## config.mk

```make
export PLATFORM = asap7
export DESIGN_NAME = multicycle_control
export DESIGN_NICKNAME = d
export VERILOG_FILES = /design/src/rtl/multicycle_control.sv
export SDC_FILE = /design/constraint.sdc
export NUM_CORES = 1
export LEC_CHECK = 0
export BUFFER_PORTS_ARGS = -buffer_cell BUFx2_ASAP7_75t_R
export CORE_AREA = 1 1 9.3 9.5
export CORNER = TC
export DETAILED_ROUTE_END_ITERATION = 7
export DIE_AREA = 0 0 10.3 10.5
export PLACE_DENSITY = 0.77
export REMOVE_ABC_BUFFERS = 1
export SLEW_MARGIN = 20
export SYNTH_ARGS = -nofsm -noshare
export SYNTH_HDL_FRONTEND = slang
export SYNTH_SLANG_ARGS = --single-unit
```

## constraint.sdc

```tcl
# times in ps, capacitances in fF
create_clock -name clk -period 285 [get_ports clk]
set_clock_uncertainty 15 [all_clocks]
set_input_delay 28.5 -clock clk [delete_from_list [all_inputs] [get_ports clk]]
set_output_delay 28.5 -clock clk [all_outputs]
set_load 2 [all_outputs]
```

## src/rtl/multicycle_control.sv

```systemverilog
// Purpose  : Moore control FSM for a multicycle MIPS datapath with a shared ALU and a shared memory.
// Latency  : FETCH through retire takes 5 cycles for lw, 4 for sw/R-type/addi, 3 for beq/j and 2 for an illegal opcode.
// Backpress: none; the FSM advances on every clock and the datapath has no stall input.
// Ports    : clk, reset (async, active-high); opcode/funct/zero come from IR and the ALU;
//            PCEn/IRWrite/MemWrite/RegWrite are enables and strobes; IorD/MemToReg/RegDst/ALUSrcA/
//            ALUSrcB/PCSrc are mux selects; AluControl is the ALU function; state and instret are for debug.
module multicycle_control #(
    parameter int CNT_W = 32
) (
    input  logic             clk,
    input  logic             reset,
    input  logic [5:0]       opcode,
    input  logic [5:0]       funct,
    input  logic             zero,
    output logic             PCEn,
    output logic             IRWrite,
    output logic             MemWrite,
    output logic             RegWrite,
    output logic             IorD,
    output logic             MemToReg,
    output logic             RegDst,
    output logic             ALUSrcA,
    output logic [1:0]       ALUSrcB,
    output logic [1:0]       PCSrc,
    output logic [2:0]       AluControl,
    output logic [3:0]       state,
    output logic [CNT_W-1:0] instret
);

    typedef enum logic [3:0] {
        S_FETCH   = 4'd0,
        S_DECODE  = 4'd1,
        S_MEMADR  = 4'd2,
        S_MEMRD   = 4'd3,
        S_MEMWB   = 4'd4,
        S_MEMWR   = 4'd5,
        S_EXECUTE = 4'd6,
        S_ALUWB   = 4'd7,
        S_BEQEX   = 4'd8,
        S_ADDIEX  = 4'd9,
        S_ADDIWB  = 4'd10,
        S_JEX     = 4'd11
    } state_t;

    localparam logic [5:0] OP_LW    = 6'b100011;
    localparam logic [5:0] OP_SW    = 6'b101011;
    localparam logic [5:0] OP_RTYPE = 6'b000000;
    localparam logic [5:0] OP_BEQ   = 6'b000100;
    localparam logic [5:0] OP_ADDI  = 6'b001000;
    localparam logic [5:0] OP_J     = 6'b000010;

    state_t cur;
    logic   retire;

    assign state = cur;

    // The last state of every legal instruction retires it. All of these states go back to FETCH.
    always_comb begin
        retire = 1'b0;
        case (cur)
            S_MEMWB, S_MEMWR, S_ALUWB, S_BEQEX, S_ADDIWB, S_JEX: retire = 1'b1;
            default: retire = 1'b0;
        endcase
    end

    always_ff @(posedge clk or posedge reset) begin
        if (reset) begin
            cur     <= S_FETCH;
            instret <= '0;
        end else begin
            case (cur)
                S_FETCH:  cur <= S_DECODE;
                S_DECODE: begin
                    case (opcode)
                        OP_LW, OP_SW: cur <= S_MEMADR;
                        OP_RTYPE:     cur <= S_EXECUTE;
                        OP_BEQ:       cur <= S_BEQEX;
                        OP_ADDI:      cur <= S_ADDIEX;
                        OP_J:         cur <= S_JEX;
                        default:      cur <= S_FETCH;   // unknown opcode: drop it, no retire
                    endcase
                end
                // DECODE only lets lw and sw reach this state, so any opcode other than sw takes the load path.
                S_MEMADR:  cur <= (opcode == OP_SW) ? S_MEMWR : S_MEMRD;
                S_MEMRD:   cur <= S_MEMWB;
                S_EXECUTE: cur <= S_ALUWB;
                S_ADDIEX:  cur <= S_ADDIWB;
                default:   cur <= S_FETCH;   // writeback/branch/jump states, plus recovery from codes 12-15
            endcase
            if (retire) begin
                instret <= instret + CNT_W'(1);   // wraps silently
            end
        end
    end

    always_comb begin
        PCEn       = 1'b0;
        IRWrite    = 1'b0;
        MemWrite   = 1'b0;
        RegWrite   = 1'b0;
        IorD       = 1'b0;
        MemToReg   = 1'b0;
        RegDst     = 1'b0;
        ALUSrcA    = 1'b0;
        ALUSrcB    = 2'b00;
        PCSrc      = 2'b00;
        AluControl = 3'b000;
        case (cur)
            S_FETCH: begin
                ALUSrcB    = 2'b01;
                AluControl = 3'b010;
                IRWrite    = 1'b1;
                PCEn       = 1'b1;
            end
            S_DECODE: begin
                // Compute the branch target early. ALUOut holds it when BEQEX runs.
                ALUSrcB    = 2'b11;
                AluControl = 3'b010;
            end
            S_MEMADR, S_ADDIEX: begin
                ALUSrcA    = 1'b1;
                ALUSrcB    = 2'b10;
                AluControl = 3'b010;
            end
            S_MEMRD: IorD = 1'b1;
            S_MEMWB: begin
                MemToReg = 1'b1;
                RegWrite = 1'b1;
            end
            S_MEMWR: begin
                IorD     = 1'b1;
                MemWrite = 1'b1;
            end
            S_EXECUTE: begin
                ALUSrcA = 1'b1;
                case (funct)
                    6'b100010: AluControl = 3'b110;
                    6'b100100: AluControl = 3'b000;
                    6'b100101: AluControl = 3'b001;
                    6'b101010: AluControl = 3'b111;
                    default:   AluControl = 3'b010;   // add, and the fallback for any other funct
                endcase
            end
            S_ALUWB: begin
                RegDst   = 1'b1;
                RegWrite = 1'b1;
            end
            S_BEQEX: begin
                ALUSrcA    = 1'b1;
                AluControl = 3'b110;
                PCSrc      = 2'b01;
                PCEn       = zero;
            end
            S_ADDIWB: RegWrite = 1'b1;
            S_JEX: begin
                PCSrc = 2'b10;
                PCEn  = 1'b1;
            end
            default: ;
        endcase
        // Reset puts the state at FETCH. No enable or strobe may fire while reset is held.
        if (reset) begin
            PCEn     = 1'b0;
            IRWrite  = 1'b0;
            MemWrite = 1'b0;
            RegWrite = 1'b0;
        end
    end

endmodule

```

==> flow_summary.json, run 1 <==
{
  "status": "finished, violations left",
  "violations": "hold timing, setup timing",
  "clk-insertion-delay-late_ps": 52,
  "worst_pin_slew_ps": 57.26,
  "die_x_um": 10.30,
  "maxCapViolations": 0,
  "p_switching_uw": 172.0,
  "final.hold.worst_slack_ps": -0.3452,
  "io_buffers": 65,
  "start_util_pct": 47.06,
  "cts-root-buf": "BUFx2",
  "grt-ovfl-total": 0,
  "fp.dieArea_um2": 108.2,
  "dp_hpwl_um": 528.3,
  "syn2layout_area_growth_pct": 49.64,
  "cp_common_cell": "BUFx6f",
  "drcViolationCount": 0,
  "viasPerCell": 5.935,
  "syn_avg_cell_area_um2": 0.1403,
  "worstPathArrival_ps": 261,
  "swShare_pct": 37.60,
  "synth.area.top_cells": "DFFASRHQNx1 (42%), XNOR2x1 (8.1%), AND3x1 (7.8%)",
  "period_share_pct": 106.9,
  "crit_fanout": 4,
  "dieHeight_um": 10.50,
  "syn-instance-count": 232,
  "synth.largest_area_cell": "DFFASRHQNx1",
  "critPathBufInv": 3,
  "cts_tree": "built",
  "drtPass1Iterations": 2,
  "crit_path_top_delay_cell": "DFFASRHQNx1",
  "netlist.area_leader.share_pct": 41.94,
  "num_vias": 2736,
  "final_cells": 461,
  "synth_ff_type": "DFFASRHQNx1",
  "clk_pin_slew_ps": 32,
  "yosysSeqAreaShare_pct": 41.94,
  "setup_violations": 15,
  "cp_top_family": "flip-flops",
  "max_freq_mhz": 3281,
  "async_flop_share_pct": 100.0,
  "grt_pass1_wl_um": 1218,
  "finalMaxSlewViolations": 0,
  "crit_chain": "INVx2, BUFx6f, AND2x4, AND4x1, AND2x2, BUFx6f",
  "synth.distinct_cells": 30,
  "ys.warnings.count": 1,
  "io_pins": 66,
  "critPathKind": "flip-flop to output port",
  "drive_gt1_share_pct": 48.37,
  "grt_start_max_net_pins": 19,
  "worst_slack_ps": -19.81,
  "synth_seq_cells": 36,
  "start_kind": "flip-flop",
  "coreArea_um2": 69.15,
  "vdd_drop_max_v": 0.002822,
  "total_power_uw": 457.5,
  "syn_area_um2": 32.54,
  "timing.rr.start": "state[0]",
  "synth.most_common_cell": "INVx1",
  "hp-class": "primary input to asynchronous set/reset pin",
  "internal_power_uw": 285.4,
  "routed_wl_um": 735,
  "required_ps": 242,
  "slew_headroom_pct": 82.11,
  "htree_levels": 2,
  "synth_commonest_cells": "INVx1 (40), DFFASRHQNx1 (36), AND3x1 (29), NOR2x1 (17), XNOR2x1 (15)",
  "final_core_util_pct": 70.42,
  "gp_congestion": 0.5498,
  "pwr-share-clk_pct": 18.5,
  "dp.cells": 431,
  "rsz0062_at_grt": "true",
  "p_leak_nw": 49.14,
  "power_frac_comb_pct": 55.4,
  "cts_buffers": 5,
  "period_minus_slack_ps": 304.8,
  "hold_viol_final": 3,
  "clkSinkCount": 36,
  "power_density_nw_per_um2": 9395,
  "cp-end-kind": "output port",
  "diodes": 0,
  "grt_pass1_vias": 2682,
  "drt_iter0_drc": 63,
  "clockBufferDepth": 2,
  "slowest_delay_ps": 79,
  "cp-startpoint": "state[1]",
  "wl_per_cell_um": 1.594,
  "fin_nets": 413,
  "seq_power_share_pct": 26.0,
  "grt_usage_pct": 8.518,
  "rows": 31,
  "drtAntennaViolNets": 0
}
[metrics by stage]
stage | cell area (µm²) | setup WS (ps) | hold WS, ps | setup TNS [ps]
4_1_cts | 47.55 | -15.24 | 1.144 | -103.1
6_report | 48.70 | -19.81 | -0.3452 | -129.5
5_1_grt | 48.70 | -27.82 | 0.05974 | -225.0
3_5_place_dp | 44.05 | -9.587 | 43.87 | -11.79
2_1_floorplan | 33.48 | -48.80 | 29.79 | -851.1
3_3_place_gp | 44.05 | -5.158 | 43.85 | -5.158
[repair_timing]
action / in CTS / in global routing
setup endpoints to repair: 14 / 26
setup buffers: 15 / 5
gates cloned: 1 / 0
pin swaps: 16 / 14
endpoints found under the hold margin: 1 / 0
hold buffers: 1 / 0
resized for setup: 23 / 17
[cell type report]
type                       count  area (µm²)
timing repair buffer         130       11.61
tie                           36       1.575
multi-input combinational    144       17.34
clock buffer                   8      0.6853
sequential                    36       13.65
fill                         349       20.46
inverter                      45       2.041
tap                           62       1.808
[layer usage]
layer	wire, µm	global-route usage [%]
M4	107	5.180
M7	0	0
M3	370	17.58
M6	0	0
M5	14	1.716
M2	243	17.11
[power groups by stage]
stage / logic (mW) / clock network [mW] / registers, mW
floorplan: 0.110 / 0 / 0.134
global placement: 0.199 / 0 / 0.122
detailed placement: 0.199 / 0 / 0.122
CTS: 0.241 / 0.0848 / 0.119
global route: 0.262 / 0.0894 / 0.120
finish: 0.254 / 0.0848 / 0.119
[worst paths after layout]
path,end,cells past startpoint,slack (ps)
worst max-delay path,AluControl[0],6,-20
worst min-delay path,state[1],3,-0.3
worst max register to register,instret[25],6,-6
worst min register to register,instret[10],1,42
max in group asynchronous,instret[10],3,225
min in group clk,state[0],4,2
[cell families (layout without fill, tap and decap cells)]
kind of cell    count (synthesis)  after routing  share of synthesized area, %
compound gates                 25             26                         8.154
xor+xnor                       29             29                         14.96
flops                          36             36                         41.94
buf+inv                        52            183                         8.109
simple gates                   89             89                         26.70
other cells                     1             36                        0.1344
[worst register-to-register path: cells and delay by family (launching register included)]
| kind | cells | stage delay [ps] |
|---|---|---|
| buffers and inverters | 2 | 52 |
| AOI/OAI and AO/OA | 2 | 66 |
| and+or+nand+nor | 1 | 42 |
| DFF | 1 | 75 |
| xor gates and xnor gates | 1 | 25 |
[flip-flops by register name, indices dropped and copies added (netlist names)]
name / flops
instret: 32
state: 4
[cells in the final DEF, fill, tap and decap left out, drive strengths merged]
cell	instances
AND2	9
AND3	29
AND4	9
AND5	7
AO21	7
AO221	1
AO32	2
AOI21	5
BUF	138
DFFASRHQN	36
INV	45
NAND2	2
NOR2	18
NOR3	2
OA21	7
OA211	4
OR2	1
OR3	4
OR4	5
OR5	3
TIEHI	36
XNOR2	27
XOR2	2
(Power assumes the default switching activity.)
==> run 2: changes to the inputs <==
--- a/config.mk
+++ b/config.mk
@@ -5,12 +5,13 @@
 export SDC_FILE = /design/constraint.sdc
 export NUM_CORES = 1
 export LEC_CHECK = 0
-export BUFFER_PORTS_ARGS = -buffer_cell BUFx2_ASAP7_75t_R
-export CORE_AREA = 1 1 9.3 9.5
+export CORE_AREA = 1 1 8.7 8.9
 export CORNER = TC
 export DETAILED_ROUTE_END_ITERATION = 7
-export DIE_AREA = 0 0 10.3 10.5
-export PLACE_DENSITY = 0.77
+export DIE_AREA = 0 0 9.7 9.9
+export DONT_BUFFER_PORTS = 1
+export GPL_ROUTABILITY_DRIVEN = 0
+export PLACE_DENSITY = 0.76
 export REMOVE_ABC_BUFFERS = 1
 export SLEW_MARGIN = 20
 export SYNTH_ARGS = -nofsm -noshare
==> flow_summary.json, run 2 (same netlist as run 1, synthesis figures left out) <==
{
  "status": "finished, violations left",
  "violations": "setup timing",
  "start_kind": "flip-flop",
  "syn2layout_area_growth_pct": 33.51,
  "hp-class": "primary input to flip-flop",
  "layout_common_cells": "BUFx3 (50), INVx1 (40), DFFASRHQNx1 (36), TIEHIx1 (36), AND3x1 (25)",
  "grt_start_max_net_pins": 23,
  "p_leak_nw": 39.33,
  "reg2reg_slack_ps": -3,
  "power_density_nw_per_um2": 9081,
  "grt-ovfl-total": 0,
  "top_layer": "M5",
  "io_pins": 66,
  "internal_power_uw": 244.9,
  "grt_usage_pct": 8.028,
  "seq_power_share_pct": 30.1,
  "drcViolationCount": 0,
  "tns_ps": -32.23,
  "coreArea_um2": 57.97,
  "dp_hpwl_um": 494.4,
  "maxCapViolations": 0,
  "r2r_cells": 7,
  "worst_slack_ps": -9.603,
  "slew_headroom_pct": 78.70,
  "die_x_um": 9.700,
  "wl_per_cell_um": 1.655,
  "period_minus_slack_ps": 294.6,
  "fp.dieArea_um2": 96.03,
  "crit_fanout": 5,
  "hold_viol_final": 0,
  "io_buffers": 0,
  "holdPathStages": 3,
  "largest_reg_flops": 32,
  "cts_buffers": 5,
  "r2r_end": "instret[19]",
  "period_share_pct": 103.4,
  "drtPass1Iterations": 3,
  "fin_nets": 353,
  "worstPathArrival_ps": 251,
  "cts-root-buf": "BUFx2",
  "cp-startpoint": "state[1]",
  "grt_pass1_wl_um": 1007,
  "cp-end-kind": "output port",
  "hold_path_end": "state[3]",
  "rsz0062_at_grt": "true",
  "final.hold.worst_slack_ps": 3.153,
  "drive_gt1_share_pct": 39.35,
  "routed_wl_um": 652,
  "worst_pin_slew_ps": 68.16,
  "vdd_drop_max_v": 0.003074,
  "grt_pass1_vias": 2251,
  "drtAntennaViolNets": 0,
  "dp_slack_ps": -1.657,
  "viasPerCell": 6.256,
  "max_freq_mhz": 3394,
  "clockBufferDepth": 2,
  "p_switching_uw": 149.6,
  "cts_tree": "built",
  "num_vias": 2465,
  "wl_m2_um": 216,
  "clk_pin_slew_ps": 30,
  "clkSinkCount": 36,
  "timing.rr.start": "state[0]",
  "required_ps": 242,
  "critPathKind": "flip-flop to output port",
  "rows": 28,
  "dieHeight_um": 9.900,
  "swShare_pct": 37.92,
  "routed-wl-m4_um": 75,
  "diodes": 0,
  "drt_iter0_drc": 41,
  "layout_commonest_cell": "BUFx3",
  "pwr-share-clk_pct": 21.8,
  "hold_start": "opcode[1]",
  "finalMaxSlewViolations": 0,
  "largest_register": "instret",
  "htree_levels": 2,
  "clk-insertion-delay-late_ps": 51,
  "start_util_pct": 56.14,
  "wl_m3_um": 324,
  "power_frac_comb_pct": 48.1,
  "setup_violations": 5
}
run 2: cell types whose count changed in the layout (fill, tap and decap cells not counted), moves of 2 or more:
| cell | before | now |
|---|---|---|
| BUFx3 | 56 | 50 |
| AND5x2 | 2 | 4 |
| BUFx6f | 18 | 8 |
| AND5x1 | 5 | 3 |
| AND3x4 | 3 | 1 |
| BUFx2 | 63 | 17 |
run 2: layout make-up:
type | instances | area [µm²]
Clock buffer | 7 | 0.7144
Fill cell | 292 | 14.52
Inverter | 45 | 2.041
Multi-Input combinational cell | 143 | 17.31
Sequential cell | 36 | 13.65
Tap cell | 56 | 1.633
Tie cell | 36 | 1.575
Timing Repair Buffer | 71 | 6.532
run 2: stage by stage:
step | power (mW) | instance area [µm²] | cells | util (%)
6_report | 0.3945 | 43.45 | 394 | 74.95
5_1_grt | 0.4095 | 43.45 | 394 | 74.95
4_1_cts | 0.3901 | 41.71 | 384 | 71.96
3_5_place_dp | 0.2879 | 39.51 | 365 | 68.16
3_3_place_gp | 0.2863 | 39.51 | 365 | 68.16
2_1_floorplan | 0.2439 | 33.48 | 260 | -
run 2: metal layers:
| layer | vias to the layer above | track usage [%] |
|---|---|---|
| M1 | 920 | - |
| M2 | 1325 | 16.20 |
| M3 | 174 | 16.82 |
| M4 | 46 | 3.348 |
| M5 | 0 | 2.858 |
| M6 | 0 | 0 |
| M7 | - | 0 |
run 2: worst max-delay path: stages (launching register included):
cell and delay, ps:
DFFASRHQNx1 82, INVx2 18, BUFx6f 22, AND2x4 21, AND4x1 30, AO21x1 26
run 2: what timing repair did:
action,4_1_cts,5_1_grt
cloned,0,1
endpoints found under the setup margin,7,17
setup buffers,3,6
hold buffers,9,3
resized for setup,11,12
pin swaps,11,12
hold endpoints to repair,40,2
run 2: worst max-delay path by stage:
stage | endpoint | slack, ps
finish | AluControl[2] | -10
global route | AluControl[2] | -19
CTS | AluControl[2] | -11
detailed placement | instret[30] | -2
global placement | instret[30] | 0.5
floorplan | instret[30] | -49
run 2: power groups by stage:
stage	clock network [mW]	registers (mW)	logic [mW]
2_1_floorplan	0	0.134	0.110
3_3_place_gp	0	0.122	0.164
3_5_place_dp	0	0.122	0.166
4_1_cts	0.0876	0.119	0.184
5_1_grt	0.0924	0.120	0.198
6_report	0.0858	0.119	0.190
==> run 3: changes to the inputs <==
--- a/config.mk
+++ b/config.mk
@@ -5,13 +5,15 @@
 export SDC_FILE = /design/constraint.sdc
 export NUM_CORES = 1
 export LEC_CHECK = 0
-export CORE_AREA = 1 1 8.7 8.9
+export CELL_PAD_IN_SITES_DETAIL_PLACEMENT = 1
+export CELL_PAD_IN_SITES_GLOBAL_PLACEMENT = 2
+export CORE_AREA = 1 1 10.7 10.9
 export CORNER = TC
 export DETAILED_ROUTE_END_ITERATION = 7
-export DIE_AREA = 0 0 9.7 9.9
+export DIE_AREA = 0 0 11.7 11.9
 export DONT_BUFFER_PORTS = 1
 export GPL_ROUTABILITY_DRIVEN = 0
-export PLACE_DENSITY = 0.76
+export PLACE_DENSITY_LB_ADDON = 0.1
 export REMOVE_ABC_BUFFERS = 1
 export SLEW_MARGIN = 20
 export SYNTH_ARGS = -nofsm -noshare
==> flow_summary.json, run 3 (same netlist as run 1, synthesis figures left out) <==
{
  "required_ps": 242,
  "finalMaxSlewViolations": 0,
  "power_density_nw_per_um2": 9273,
  "violations": "setup timing",
  "syn2layout_area_growth_pct": 32.93,
  "setup_violations": 6,
  "grt-ovfl-total": 0,
  "p_leak_nw": 37.99,
  "fill_cells": 633,
  "wl_per_cell_um": 1.851,
  "grt_pass1_vias": 2456,
  "clk-insertion-delay-late_ps": 53,
  "tns_ps": -23.29,
  "rsz0062_at_grt": "true",
  "crit_fanout": 5,
  "layout_commonest_cell": "BUFx3",
  "period_share_pct": 102.7,
  "internal_power_uw": 246.6,
  "status": "finished, violations left",
  "clk_pin_slew_ps": 30,
  "power_frac_comb_pct": 48.1,
  "die_x_um": 11.70,
  "pwr-share-clk_pct": 22.2,
  "cts_buffers": 5,
  "largest_register": "instret",
  "drtPass1Iterations": 3,
  "grt_pass1_wl_um": 1166,
  "largest_reg_flops": 32,
  "vdd_drop_max_v": 0.002705,
  "drt_iter0_drc": 61,
  "dieHeight_um": 11.90,
  "hold_viol_final": 0,
  "htree_levels": 2,
  "drcViolationCount": 0,
  "start_kind": "flip-flop",
  "coreArea_um2": 93.95,
  "layout_common_cells": "BUFx3 (44), INVx1 (40), DFFASRHQNx1 (36), TIEHIx1 (36), AND3x1 (24)",
  "grt_usage_pct": 6.514,
  "drtAntennaViolNets": 0,
  "period_minus_slack_ps": 292.7,
  "diodes": 0,
  "critPathKind": "flip-flop to output port",
  "start_util_pct": 34.64,
  "max_freq_mhz": 3417,
  "final_cells": 402,
  "slew_headroom_pct": 64.65,
  "total_power_uw": 401.2,
  "clkSinkCount": 36,
  "drive_gt1_share_pct": 37.88,
  "worst_slack_ps": -7.658,
  "cts-root-buf": "BUFx2",
  "cp-end-kind": "output port",
  "dp.cells": 371,
  "dp_hpwl_um": 542.1,
  "grt_start_max_net_pins": 37,
  "worstPathArrival_ps": 249,
  "cts_tree": "built",
  "p_switching_uw": 154.5,
  "dp_slack_ps": -8.864,
  "fin_nets": 345,
  "worst_pin_slew_ps": 113.1,
  "seq_power_share_pct": 29.6,
  "rows": 36,
  "viasPerCell": 6.062,
  "swShare_pct": 38.51,
  "clockBufferDepth": 2,
  "io_pins": 66,
  "io_buffers": 0,
  "fp.dieArea_um2": 139.2,
  "num_vias": 2437,
  "routed_wl_um": 744,
  "maxCapViolations": 0,
  "hp-class": "primary input to flip-flop"
}
## run 3: cell count changes in the layout (fill, tap and decap cells not counted)
cell,change
AND3x4,+1
BUFx3,-6
BUFx4f,-1
NOR2x2,-1
BUFx2,-1
AND3x1,-1
NOR2x1,+1
## run 3: area by class of cell
| class | count | area, µm² | area share, % |
|---|---|---|---|
| multi-input combinational | 143 | 17.36 | 40.14 |
| sequential | 36 | 13.65 | 31.55 |
| timing repair buffer | 63 | 5.817 | 13.45 |
| tap | 72 | 2.100 | 4.853 |
| inverter | 45 | 2.041 | 4.719 |
| tie | 36 | 1.575 | 3.640 |
| clock buffer | 7 | 0.7144 | 1.651 |
## run 3: what timing repair did
action	CTS	global route
resized for setup	17	9
hold endpoints to repair	40	1
hold buffers	9	2
pin swaps	8	15
setup endpoints to repair	7	18
setup buffers	3	8
cloned	0	2
## run 3: worst paths after layout
check / startpoint / end / slack [ps] / cells after the start
max in group asynchronous: reset / instret[1] / 209 / 3
min in group asynchronous: reset / state[1] / 10 / 3
setup / recovery: state[1] / AluControl[2] / -8 / 5
setup reg to reg: instret[15] / instret[29] / -4 / 5
hold / removal: opcode[0] / state[0] / 5 / 4
hold reg to reg: instret[31] / instret[31] / 43 / 1
## run 3: metrics by stage
stage / cell area, µm² / hold WS, ps / utilization, %
6_report: 43.26 / 4.719 / 46.04
5_1_grt: 43.26 / 1.847 / 46.04
4_1_cts: 41.57 / 0.9738 / 44.24
3_5_place_dp: 39.10 / 32.16 / 41.62
3_3_place_gp: 39.10 / 32.44 / 41.62
2_1_floorplan: 33.48 / 29.79 / -
## run 3: critical path: stages (launching register included)
cell and delay, ps:
DFFASRHQNx1 78, INVx2 17, BUFx6f 22, AND2x4 21, AND4x1 31, AO21x1 27
## run 3: power groups by stage
stage | Combinational, mW | Sequential [mW] | Clock, mW
2_1_floorplan | 0.110 | 0.134 | 0
3_3_place_gp | 0.164 | 0.122 | 0
3_5_place_dp | 0.164 | 0.122 | 0
4_1_cts | 0.192 | 0.119 | 0.0911
5_1_grt | 0.204 | 0.120 | 0.0965
6_report | 0.193 | 0.119 | 0.0891
## run 3: per-layer routing
metal	routed length, µm	global-route usage (%)
M3	361	13.35
M7	0	0
M4	92	3.702
M6	0	0
M2	264	13.03
M5	25	1.798
